### config.mk
export PLATFORM = asap7
export DESIGN_NAME = cu_fsm
export DESIGN_NICKNAME = d
export VERILOG_FILES = /design/src/rtl/cu_fsm.sv
export SDC_FILE = /design/constraint.sdc
export NUM_CORES = 1
export LEC_CHECK = 0
export BUFFER_PORTS_ARGS = -buffer_cell BUFx2_ASAP7_75t_R
export CAP_MARGIN = 20
export CORE_MARGIN = 1
export CORE_UTILIZATION = 50
export CORNER = TC
export DETAILED_ROUTE_END_ITERATION = 8
export PLACE_DENSITY_LB_ADDON = 0.05
export SYNTH_ARGS = -nofsm -noshare
export SYNTH_HDL_FRONTEND = slang
export SYNTH_SLANG_ARGS = --single-unit
### constraint.sdc
# times in ps, capacitances in fF
create_clock -name clk -period 295 [get_ports clk]
set_clock_uncertainty 10 [all_clocks]
set_input_delay 14.75 -clock clk [delete_from_list [all_inputs] [get_ports clk]]
set_output_delay 14.75 -clock clk [all_outputs]
set_load 1 [all_outputs]
### src/rtl/cu_fsm.sv
// cu_fsm - multicycle control-unit sequencer for the OTTER MCU.
//
// Produces the per-cycle timing strobes for the PC register, the register
// file, the instruction/data memories and the CSR file. It also takes
// interrupts between instructions and keeps a retired-instruction count.
// The decoder alongside it supplies pc_source and the ALU selects.
//
// Ports:
//   clk        in   system clock, rising edge
//   rst        in   synchronous active-high reset
//   intr       in   level interrupt request (already gated by mstatus.MIE)
//   opcode     in   ir[6:0] of the current instruction
//   func3      in   ir[14:12]
//   pc_rst     out  force PC register to its reset value
//   pc_write   out  PC register load enable
//   reg_write  out  register-file write enable
//   mem_rden1  out  instruction-memory read enable
//   mem_rden2  out  data-memory read enable
//   mem_we2    out  data-memory write enable
//   csr_we     out  CSR write enable
//   int_taken  out  interrupt entry (save mepc, load mtvec)
//   mret_exec  out  mret executing (restore PC from mepc)
//   instret    out  retired-instruction counter
module cu_fsm (
   input  logic        clk,
   input  logic        rst,
   input  logic        intr,
   input  logic [6:0]  opcode,
   input  logic [2:0]  func3,
   output logic        pc_rst,
   output logic        pc_write,
   output logic        reg_write,
   output logic        mem_rden1,
   output logic        mem_rden2,
   output logic        mem_we2,
   output logic        csr_we,
   output logic        int_taken,
   output logic        mret_exec,
   output logic [31:0] instret
);

   typedef enum logic [2:0] {
      ST_INIT  = 3'd0,
      ST_FETCH = 3'd1,
      ST_EXEC  = 3'd2,
      ST_WB    = 3'd3,
      ST_INTR  = 3'd4
   } state_t;

   localparam logic [6:0] OP_LOAD   = 7'b0000011;
   localparam logic [6:0] OP_STORE  = 7'b0100011;
   localparam logic [6:0] OP_BRANCH = 7'b1100011;
   localparam logic [6:0] OP_LUI    = 7'b0110111;
   localparam logic [6:0] OP_AUIPC  = 7'b0010111;
   localparam logic [6:0] OP_IMM    = 7'b0010011;
   localparam logic [6:0] OP_OP     = 7'b0110011;
   localparam logic [6:0] OP_JAL    = 7'b1101111;
   localparam logic [6:0] OP_JALR   = 7'b1100111;
   localparam logic [6:0] OP_SYSTEM = 7'b1110011;

   localparam logic [2:0] F3_MRET   = 3'b000;
   localparam logic [2:0] F3_CSRRW  = 3'b001;

   state_t      state_q, state_d;
   logic [31:0] instret_q, instret_d;
   // High on the cycle whose pc_write retires an instruction (EXEC/WB only).
   logic        retire_s;

   // Next-state and strobe decode from the registered state and current inputs.
   always_comb begin
      state_d   = state_q;
      pc_rst    = 1'b0;
      pc_write  = 1'b0;
      reg_write = 1'b0;
      mem_rden1 = 1'b0;
      mem_rden2 = 1'b0;
      mem_we2   = 1'b0;
      csr_we    = 1'b0;
      int_taken = 1'b0;
      mret_exec = 1'b0;
      retire_s  = 1'b0;

      if (rst) begin
         // Reset wins in the same cycle: any pending write is abandoned.
         pc_rst  = 1'b1;
         state_d = ST_INIT;
      end else begin
         case (state_q)
            ST_INIT: begin
               pc_rst  = 1'b1;
               state_d = ST_FETCH;
            end
            ST_FETCH: begin
               mem_rden1 = 1'b1;
               state_d   = ST_EXEC;
            end
            ST_EXEC: begin
               if (opcode == OP_LOAD) begin
                  // Loads retire in WB; intr is not looked at here.
                  mem_rden2 = 1'b1;
                  state_d   = ST_WB;
               end else begin
                  pc_write = 1'b1;
                  retire_s = 1'b1;
                  case (opcode)
                     OP_STORE:  mem_we2 = 1'b1;
                     OP_BRANCH: begin end
                     OP_LUI, OP_AUIPC, OP_IMM, OP_OP, OP_JAL, OP_JALR:
                        reg_write = 1'b1;
                     OP_SYSTEM: begin
                        case (func3)
                           F3_CSRRW: begin
                              csr_we    = 1'b1;
                              reg_write = 1'b1;
                           end
                           F3_MRET:  mret_exec = 1'b1;
                           default:  begin end
                        endcase
                     end
                     default: begin end
                  endcase
                  state_d = intr ? ST_INTR : ST_FETCH;
               end
            end
            ST_WB: begin
               reg_write = 1'b1;
               pc_write  = 1'b1;
               retire_s  = 1'b1;
               state_d   = intr ? ST_INTR : ST_FETCH;
            end
            ST_INTR: begin
               // Handler entry; intr is ignored so the handler always fetches.
               int_taken = 1'b1;
               pc_write  = 1'b1;
               state_d   = ST_FETCH;
            end
            default: begin
               state_d = ST_INIT;
            end
         endcase
      end

      instret_d = retire_s ? (instret_q + 32'd1) : instret_q;
   end

   // State register and retired-instruction counter.
   always_ff @(posedge clk) begin
      if (rst) begin
         state_q   <= ST_INIT;
         instret_q <= 32'd0;
      end else begin
         state_q   <= state_d;
         instret_q <= instret_d;
      end
   end

   assign instret = instret_q;

endmodule

# Yosys cells after proc, flatten, opt, wreduce, memory -nomap -nowiden
# Index checks and enable logic that the tools add are counted.
# classes
n_addsub,1
n_eq_ne,14
n_mux,35
n_reduce_logical,5
# ops
cell,count
$add 32x1->32 const B,1
$mux 1,28
$eq 7x6->1 const B,3
$eq 7x7->1 const B,3
$eq 7x5->1 const B,2
$pmux 3 s4,1
$pmux 1 s2,4
$eq 7x2->1 const B,1
$eq 3x1->1 const B,2
$eq 3x2->1 const B,2
$logic_not 3->1,2
$mux 3,2
$reduce_or 6->1,1
$reduce_or 2->1,2
$eq 3x3->1 const B,1
# word_totals
reg_bits,35
output_inout_bits,41
word_cells,57

# Longest topological paths before layout
# Gate-level depths: netlist of run 1.
# logic_depth
word_depth,6
mapped_depth,7
ltp_nobuf,5

# Worst setup path after synthesis of run 1
# No wires, ideal clock.
# synth_timing
kind,reg2reg
start,"register instret_q[0], in the netlist instret[0]"
end,"register instret_q[17], in the netlist instret[17]"
setup_ps,17.9
arrival_ps,260.6
required_ps,267.1
path_slack_ps,6.5
stages_incl_launch_ff,8
period_less_slack_ps,288.5
path_cell_list,DFFHQNx1 -> NOR3x2 -> AND4x1 -> BUFx6f -> AND4x2 -> BUFx6f -> AND3x1 -> OA21x2
# synth_via
elab_chain_len,1
# synth_lines
item,line,source
start: declaration,65,"logic [31:0] instret_q, instret_d;"
start signal: assignment,153,instret_q <= instret_d;
$add 32x1->32,143,instret_d = retire_s ? (instret_q + 32'd1) : instret_q;
# Every way passes these cells.
# A chain may end at the register's enable or synchronous reset.

# Final worst setup path of run 1
# layout_timing
start,register state_q[2]
end,output csr_we
# layout_via
elab_chain_len,3
# layout_lines
item,line,source
start: declaration,64,"state_t state_q, state_d;"
start signal: assignment,152,state_q <= state_d;
$eq 3x2->1,88,case (state_q)
$mux 1,88,
$mux 1,83,if (rst) begin
end: declaration,36,"output logic csr_we,"
# Every way passes these cells.

==> results of run 1 <==
-- Yosys cell counts --
cell type | n | area, um2
AO31x2 | 3 | 0.6998
OA21x2 | 12 | 1.225
OR2x2 | 5 | 0.4374
AND5x2 | 1 | 0.2916
NAND2x2 | 1 | 0.1458
OR4x1 | 12 | 1.225
XNOR2x1 | 2 | 0.3499
NAND3x1 | 3 | 0.4811
NOR2x2 | 1 | 0.1458
AND4x2 | 3 | 0.3499
INVx2 | 5 | 0.2916
AO32x1 | 1 | 0.1166
INVx1 | 40 | 1.750
AND5x1 | 6 | 0.6998
DFFHQNx1 | 35 | 10.21
AND3x2 | 1 | 0.1021
NAND2x1 | 5 | 0.4374
NOR3x2 | 1 | 0.2916
AND3x1 | 23 | 2.012
XNOR2x2 | 7 | 1.123
OR5x1 | 4 | 0.4666
AND2x2 | 14 | 1.225
NOR2x1 | 16 | 1.400
BUFx6f | 3 | 0.4374
AOI21x1 | 12 | 1.400
NOR3x1 | 4 | 0.6415
BUFx3 | 1 | 0.08748
AO21x1 | 12 | 1.050
BUFx2 | 5 | 0.3645
OR3x1 | 8 | 0.6998
AND4x1 | 9 | 0.9185
-- state kept, by name, summed over array words and instances (netlist names) --
register	flops
instret	32
state_q	3
-- stage by stage --
| step | instances | util, % | worst slack (ps) | instance area (um2) | TNS (ps) |
|---|---|---|---|---|---|
| after global routing | 408 | 68.20 | -12.32 | 40.37 | -35.51 |
| after detailed placement | 385 | 64.70 | 8.036 | 38.30 | 0 |
| after global placement | 385 | 64.70 | 12.20 | 38.30 | 0 |
| after floorplan | 255 | - | 6.489 | 31.07 | 0 |
| after CTS | 405 | 67.88 | -4.101 | 40.18 | -12.05 |
| final | 408 | 68.20 | -3.236 | 40.37 | -8.679 |
-- power groups by stage --
stage / clock, mW / sequential (mW) / combinational [mW]
after detailed placement: 0 / 0.148 / 0.0223
after global routing: 0.0838 / 0.142 / 0.0281
final: 0.0799 / 0.142 / 0.0268
after CTS: 0.0801 / 0.142 / 0.0268
after global placement: 0 / 0.148 / 0.0222
after floorplan: 0 / 0.148 / 0.0135
-- layout make-up --
cell class	instances	area (um2)
Inverter	45	2.070
Multi-Input combinational cell	166	18.02
Tap cell	56	1.633
Clock buffer	8	0.6707
Fill cell	344	18.82
Sequential cell	35	10.21
Timing Repair Buffer	98	7.771
-- worst max-delay path, stage by stage, from the launching register on --
cell,delay (ps)
DFFHQNx1,68
INVx2,13
OR4x1,43
NOR2x1,18
AND5x1,42
AND2x2,22
BUFx3,16
-- cell families after synthesis --
family,Yosys count,synth area share (%)
AO/OA/AOI/OAI,40,14.45
XOR/XNOR,9,4.740
flip-flops,35,32.85
AND/OR/NAND/NOR,117,38.53
buffers and inverters,54,9.432
-- routing by layer --
metal / share of wire (%) / global-route usage [%] / vias up
M1: - / - / 1063
M2: 36 / 17.86 / 1355
M3: 49 / 16.70 / 155
M4: 9.9 / 3.018 / 44
M5: 4.9 / 2.885 / 0
M6: 0 / 0 / 0
M7: 0 / 0 / -
-- worst paths after layout --
path,endpoint,slack (ps),cells past startpoint
max,csr_we,-3,6
max reg2reg,instret[29],7,7
min reg2reg,instret[5],60,2
min,state_q[1],3,4
-- cell usage in the layout, fill, tap and decap left out, drive strengths merged --
cell / count
AO21: 12
AO32: 1
AO31: 3
DFFHQN: 35
NOR2: 17
OR4: 12
XNOR2: 9
AND5: 7
OA21: 12
AOI21: 12
NAND3: 3
AND3: 24
INV: 45
OR5: 4
NOR3: 5
OR3: 8
OR2: 5
NAND2: 6
AND2: 14
AND4: 12
BUF: 106
-- timing repair --
| action | 4_1_cts | 5_1_grt |
|---|---|---|
| gates resized for setup | 10 | 0 |
| hold buffers | 4 | 1 |
| setup buffers | 9 | 3 |
| setup endpoints to repair | 4 | 4 |
| pin swaps | 7 | 4 |
| hold endpoints to repair | 7 | 1 |
==> flow_summary.yaml, run 1 <==
setup_path:
  crit_arrival_ps: 273
  r2r_start: "state_q[0]"
  criticalPathCategory: "reg2out"
  critPathMaxFanout: 3
  worstSetupStartpointType: "flip-flop"
  critPathRequiredTime_ps: 270
  endpoint_kind: "output pin"
  worstSetupStartpoint: "state_q[2]"
power_and_ir_drop:
  vdd_drop_max_uv: 1568
  pwr-share-seq_pct: 57.1
  pwr-share-clk_pct: 32.2
  power_density_nw_per_um2: 6155
  sw_frac_of_total_pct: 24.82
  combinationalPowerShare_pct: 10.8
  switchingPower_mw: 0.06168
  power_leakage_nw: 41.79
  p_int_mw: 0.1868
  total_power_mw: 0.2485
clock_tree:
  clk_path_buf_depth: 2
  clockRootBuffer: "BUFx2"
  cts_tree: "done"
  clk_pin_slew_ps: 31
  cts_made_buffers: 5
  htreeDepth: 2
  numClockSinks: 35
  clock_latency_ps: 53
sta:
  relSlewSlack_pct: 76.86
  fin_crit_ps: 298.2
  post-route-period-util_pct: 101.1
  slew_viol_final: 0
  postLayoutSetupSlackWorst_ps: -3.236
  fmax_ghz: 3.353
  hold_slack_ps: 3.387
  rsz0062_at_grt: "true"
  tightest_slew_ps: 74.04
  hold_violations: 0
  setup-violations-final: 3
final_layout:
  drive_above_1_share_pct: 46.59
  antenna_cells: 0
  area_growth_pct: 29.94
  nNetsFinal: 364
synth:
  syn_avg_cell_area_um2: 0.1218
  syn_inst: 255
  synth_fp_nets: 268
  ys.warnings.count: 1
  yosys_register_bits: 35
  yosysSeqAreaShare_pct: 32.85
  synth_cell_type_count: 31
  netlist_area_um2: 31.07
global_route:
  track_usage_pct: 8.327
  grt_start_max_net_pins: 18
  grt_remaining_overflow: 0
  grt_pass1_wl_um: 1064
  grt_pass1_vias: 2454
route:
  vias_per_cell: 6.414
  wl_m3_um: 322
  wl_per_cell_um: 1.613
  antenna_left: 0
  dr_total_vias: 2617
  first_pass_iters: 2
  drtIter0Drc: 15
  wl_m2_um: 238
  wl_um: 658
  wl_m4_um: 65
  post-route-drc-count: 0
floorplan:
  die_h_um: 9.882
  initial_core_util_pct: 52.49
  io_pins: 54
  core_um2: 59.19
  row_count: 28
  dieWidth_um: 9.882
  dieArea_um2: 97.65
status:
  run_status: "complete, but fails checks"
  failed_checks: "setup timing"
place:
  hpwlAfterDp_um: 512
  routabilityCongestion: 0.5605
  portBuffers: 53
flow_run:
  drv_cap: 0
min_path:
  min_path_type: "in2reg"
  worstHoldStart: "opcode[3]"
No activity file was read; power rests on OpenSTA's default activity.
==> run 2, diff against run 1 <==
- MAX_ROUTING_LAYER: unset -> M5
==> run 2 against run 1 <==
  * Critical path type unchanged
  * Highest routed layer unchanged
  * Design area is 0.58% lower
  * Routed wire length is the same
  * Total power down 0.14%
  * The flow still finishes with violations (setup timing)
  * Count of clock-buffer cells in the layout is the same
  * Largest cell class unchanged
==> flow_summary.yaml, run 2 (synthesis results as in run 1) <==
status:
  run_status: "complete, but fails checks"
  failed_checks: "setup timing"
setup_path:
  r2r_cells: 6
  slowest_stage: "DFFHQNx1"
  worstSetupStartpointType: "flip-flop"
  worstPathCellList: "INVx2 > OR4x1 > NOR2x1 > AND5x1 > AO21x1 > BUFx3"
  criticalPathCategory: "reg2out"
  crit_arrival_ps: 276
  critPathMaxFanout: 3
  endpoint_kind: "output pin"
  rrSetupSlack_ps: 8
  max_stage_delay_ps: 69
  critPathRequiredTime_ps: 270
sta:
  relSlewSlack_pct: 76.25
  fin_crit_ps: 301.0
  post-route-period-util_pct: 102.0
  slew_viol_final: 0
  tns_ps: -16.96
  postLayoutSetupSlackWorst_ps: -5.973
  tightest_slew_ps: 76.01
  setup-violations-final: 3
  rsz0062_at_grt: "true"
  hold_violations: 0
  hold_slack_ps: 2.980
  fmax_ghz: 3.323
floorplan:
  io_pins: 54
  dieWidth_um: 9.882
  initial_core_util_pct: 52.49
  core_um2: 59.19
  row_count: 28
  dieArea_um2: 97.65
  die_h_um: 9.882
final_layout:
  stdcell_count: 405
  utilization_pct: 67.81
  fillCellCount: 348
  most-common-layout-cells: "61 x BUFx2, 39 x BUFx3, 37 x INVx1"
  antenna_cells: 0
  area_growth_pct: 29.19
  nNetsFinal: 361
  stdcell_area_um2: 40.14
  final_common_cell: "BUFx2"
  drive_above_1_share_pct: 46.13
  largest_reg_flops: 32
route:
  drtIter0Drc: 45
  vias_per_cell: 6.464
  wl_m2_um: 246
  dr_total_vias: 2618
  wl_m3_um: 329
  post-route-drc-count: 0
  wl_um: 658
  wl_per_cell_um: 1.625
  first_pass_iters: 4
  wl_m4_um: 52
  route.top_layer_used: "M5"
  antenna_left: 0
global_route:
  grt_pass1_vias: 2427
  track_usage_pct: 10.73
  grt_start_max_net_pins: 18
  grt_pass1_wl_um: 1049
  grt_remaining_overflow: 0
clock_tree:
  clk_pin_slew_ps: 33
  clock_latency_ps: 53
  cts_made_buffers: 5
  clockRootBuffer: "BUFx2"
  htreeDepth: 2
  numClockSinks: 35
  cts_tree: "done"
  clk_path_buf_depth: 2
min_path:
  min_path_type: "in2reg"
  min_delay_path_depth: 4
flow_run:
  drv_cap: 0
place:
  dpl_cell_area_um2: 38.30
  portBuffers: 53
  routabilityCongestion: 0.5872
  hpwlAfterDp_um: 518.6
  dpl.cell_count: 385
power_and_ir_drop:
  vdd_drop_max_uv: 1798
  power_leakage_nw: 41.40
  power_density_nw_per_um2: 6182
run 2: cell types whose count changed in the layout (fill, tap and decap cells not counted):
cell	previous run	this run
OR4x1	11	12
BUFx4f	2	3
OR4x2	1	0
INVx2	7	8
INVx1	38	37
BUFx3	43	39
run 2: path summary, 6_finish.rpt:
kind	startpoint	to
max reg2reg	instret[2]	instret[26]
min reg2reg	instret[5]	instret[5]
max	state_q[2]	reg_write
min	opcode[3]	state_q[1]
run 2: per-stage QoR:
stage / worst slack (ps) / total power [mW]
3_3_place_gp: 12.32 / 0.1702
2_1_floorplan: 6.489 / 0.1617
5_1_grt: -15.26 / 0.2525
3_5_place_dp: 9.904 / 0.1702
6_report: -5.973 / 0.2481
4_1_cts: -8.916 / 0.2474
run 2: worst max-delay path: cells and delay by family, from the launching register on:
kind	cells	cell delay, ps
flops	1	69
simple gates	3	101
buf+inv	2	32
compound gates	1	22
run 2: repair_timing:
item	4_1_cts	5_1_grt
hold buffers	5	0
pin swaps	7	3
resized for setup	9	0
endpoints found under the setup margin	4	3
setup buffers	5	2
endpoints found under the hold margin	7	0
run 2: cell type report:
class	count	area, um2	share of cell area, %
sequential	35	10.21	25.43
clock buffer	8	0.6707	1.671
inverter	45	2.085	5.194
multi-input combinational	166	18.01	44.86
timing repair buffer	95	7.538	18.78
tap	56	1.633	4.068
run 2: per-layer routing:
layer  vias up  global-route usage (%)
M1        1057                       -
M2        1351                   17.16
M3         169                   17.30
M4          41                   2.522
M5           0                   2.972
M6           0                       -
M7           -                       -
run 2: where the power goes:
part / leakage [nW] / switching (mW) / internal, mW
Combinational: 33.0 / 0.0131 / 0.0123
Sequential: 7.67 / 0.00104 / 0.141
Clock: 0.682 / 0.0480 / 0.0328
Total: 41.4 / 0.0622 / 0.186
==> run 3, diff against run 2 <==
- ABC_AREA: unset -> 1
- CORE_UTILIZATION: 50 -> 51
==> run 3 against run 2 <==
  * The flow now finishes without violations
  * Register-to-register slack worse by 6 ps
  * Combinational power is 39% higher
  * Worst hold slack worse by 0.17 ps
  * Clock power is 5.1% higher
  * Critical path type is now reg2reg
  * Critical endpoint is now instret[23]
  * Largest cell class unchanged
  * Highest routed layer unchanged
==> flow_summary.yaml, run 3 <==
place:
  portBuffers: 53
  routabilityCongestion: 0.5680
  dpl.cell_count: 427
  pre_cts_ws_ps: 8.124
  hpwlAfterDp_um: 538.9
setup_path:
  worstSetupStartpointType: "flip-flop"
  r2r_start: "state_q[2]"
  worstPathCellList: "INVx3 > NOR2x2 > NAND2x2 > AOI21x1 > OAI21x1 > INVx4 > BUFx4f > BUFx3 > NAND2x2 > NOR2x1 > AO21x1"
  crit_arrival_ps: 334
  criticalPathCategory: "reg2reg"
  critPathMaxFanout: 12
  rrSetupSlack_ps: 2
  critPathRequiredTime_ps: 337
  r2r-end: "instret[23]"
  slowest_stage: "DFFHQNx1"
  r2r_cells: 11
  max_stage_delay_ps: 65
  endpoint_kind: "flip-flop"
  path_common_cell: "NAND2x2"
clock_tree:
  numClockSinks: 35
  clk_path_buf_depth: 2
  cts_tree: "done"
  cts_made_buffers: 5
  clk_pin_slew_ps: 35
  htreeDepth: 2
  clockRootBuffer: "BUFx2"
  clock_latency_ps: 53
min_path:
  min_path_type: "in2reg"
  worstHoldStart: "rst"
  min_delay_path_depth: 4
  hold_path_end: "instret[10]"
synth:
  ys_async_sr_fraction_pct: 0
  synth.top_cell.area_share_pct: 28.33
  synth_largest_area_cell: "DFFHQNx1"
  netlist_area_um2: 36.03
  syn_avg_cell_area_um2: 0.1155
  yosys_register_bits: 35
  ys.warnings.count: 1
  synth_cell_type_count: 31
  yosysSeqAreaShare_pct: 28.33
  synth_common_cells: "51 x INVx1, 51 x NOR2x1, 38 x NAND2x1"
  ys.flop_type: "DFFHQNx1"
  synth.area.top_cells: "DFFHQNx1 28%, NOR2x1 12%, NAND2x1 9.2%"
  synth_fp_nets: 325
  syn_inst: 312
power_and_ir_drop:
  power_leakage_nw: 39.94
  sw_frac_of_total_pct: 26.30
  power_density_nw_per_um2: 6012
  pwr-share-seq_pct: 54.2
  switchingPower_mw: 0.06918
  combinationalPowerShare_pct: 13.5
  p_int_mw: 0.1938
  vdd_drop_max_uv: 2034
  pwr-share-clk_pct: 32.3
  total_power_mw: 0.2631
sta:
  setup-violations-final: 0
  rsz0062_at_grt: "true"
  hold_violations: 0
  postLayoutSetupSlackWorst_ps: 2.306
  relSlewSlack_pct: 77.78
  post-route-period-util_pct: 99.22
  fin_crit_ps: 292.7
  fmax_ghz: 3.417
  slew_viol_final: 0
  tightest_slew_ps: 71.09
route:
  wl_m4_um: 40
  first_pass_iters: 2
  vias_per_cell: 5.871
  wl_per_cell_um: 1.465
  dr_total_vias: 2636
  drtIter0Drc: 32
  wl_m3_um: 291
  wl_um: 658
  antenna_left: 0
  wl_m2_um: 296
  post-route-drc-count: 0
final_layout:
  nNetsFinal: 401
  largest_reg_flops: 32
  drive_above_1_share_pct: 35.48
  antenna_cells: 0
  utilization_pct: 64.54
  most-common-layout-cells: "63 x BUFx2, 51 x NOR2x1, 50 x INVx1"
  final_common_cell: "BUFx2"
  area_growth_pct: 21.45
  stdcell_count: 449
global_route:
  grt_start_max_net_pins: 20
  track_usage_pct: 10.05
  grt_pass1_wl_um: 1108
  grt_pass1_vias: 2497
  grt_remaining_overflow: 0
floorplan:
  die_h_um: 10.40
  initial_core_util_pct: 53.14
  dieWidth_um: 10.40
  io_pins: 54
  row_count: 30
  dieArea_um2: 108.2
  core_um2: 67.80
flow_run:
  drv_cap: 0
status:
  run_status: "finished clean"
[run 3: cell type report]
cell class | count | area [um2]
flip-flops and latches | 35 | 10.21
repair buffers | 75 | 5.774
well taps | 60 | 1.750
clock buffers | 8 | 0.7144
inverters | 55 | 2.522
fillers | 446 | 24.04
multi-input cells | 216 | 22.79
[run 3: worst max path at each step]
stage / startpoint / end
floorplan: state_q[2] / instret[28]
global placement: instret[0] / instret[17]
detailed placement: state_q[2] / instret[7]
CTS: state_q[2] / reg_write
global route: state_q[2] / reg_write
finish: state_q[2] / instret[23]
[run 3: layer usage]
metal | vias to the layer above | GRT usage [%] | part of all wire (%)
M1 | 1122 | - | -
M2 | 1363 | 18.91 | 45
M3 | 116 | 14.18 | 44
M4 | 35 | 2.033 | 6.1
M5 | 0 | 2.652 | 4.6
M6 | 0 | - | 0
M7 | - | - | 0
[run 3: worst max-delay path, delay by kind of cell (launching register included)]
family / cells / cell delay [ps]
DFF: 1 / 65
and+or+nand+nor: 4 / 53
buffers and inverters: 4 / 90
AOI/OAI and AO/OA: 3 / 70
[run 3: what timing repair did]
item,4_1_cts,5_1_grt
hold buffers,4,0
resized for setup,2,2
endpoints found under the hold margin,8,0
setup endpoints to repair,2,9
pin swaps,1,0
setup buffers,4,6
[run 3: kinds of logic after synthesis]
group                     after synthesis  share of synthesized area [%]
buffers and inverters                  61                          8.782
and+or+nand+nor                       168                          48.20
xor gates and xnor gates                4                          1.781
AOI/OAI and AO/OA                      44                          12.91
DFF                                    35                          28.33
[run 3: through the flow]
step                      cell area, um2  hold WS (ps)  setup TNS (ps)
after floorplan                    36.03         7.322               0
after global placement             41.68         26.06               0
after detailed placement           41.68         26.95               0
after CTS                          43.08         1.771               0
after global routing               43.75         3.226          -33.67
final                              43.75         2.808               0
[run 3: power by group through the flow]
stage | Combinational (mW) | Sequential, mW | Clock (mW)
after floorplan | 0.0234 | 0.149 | 0
after global placement | 0.0300 | 0.149 | 0
after detailed placement | 0.0301 | 0.149 | 0
after CTS | 0.0327 | 0.143 | 0.0861
after global routing | 0.0372 | 0.143 | 0.0900
final | 0.0354 | 0.143 | 0.0850
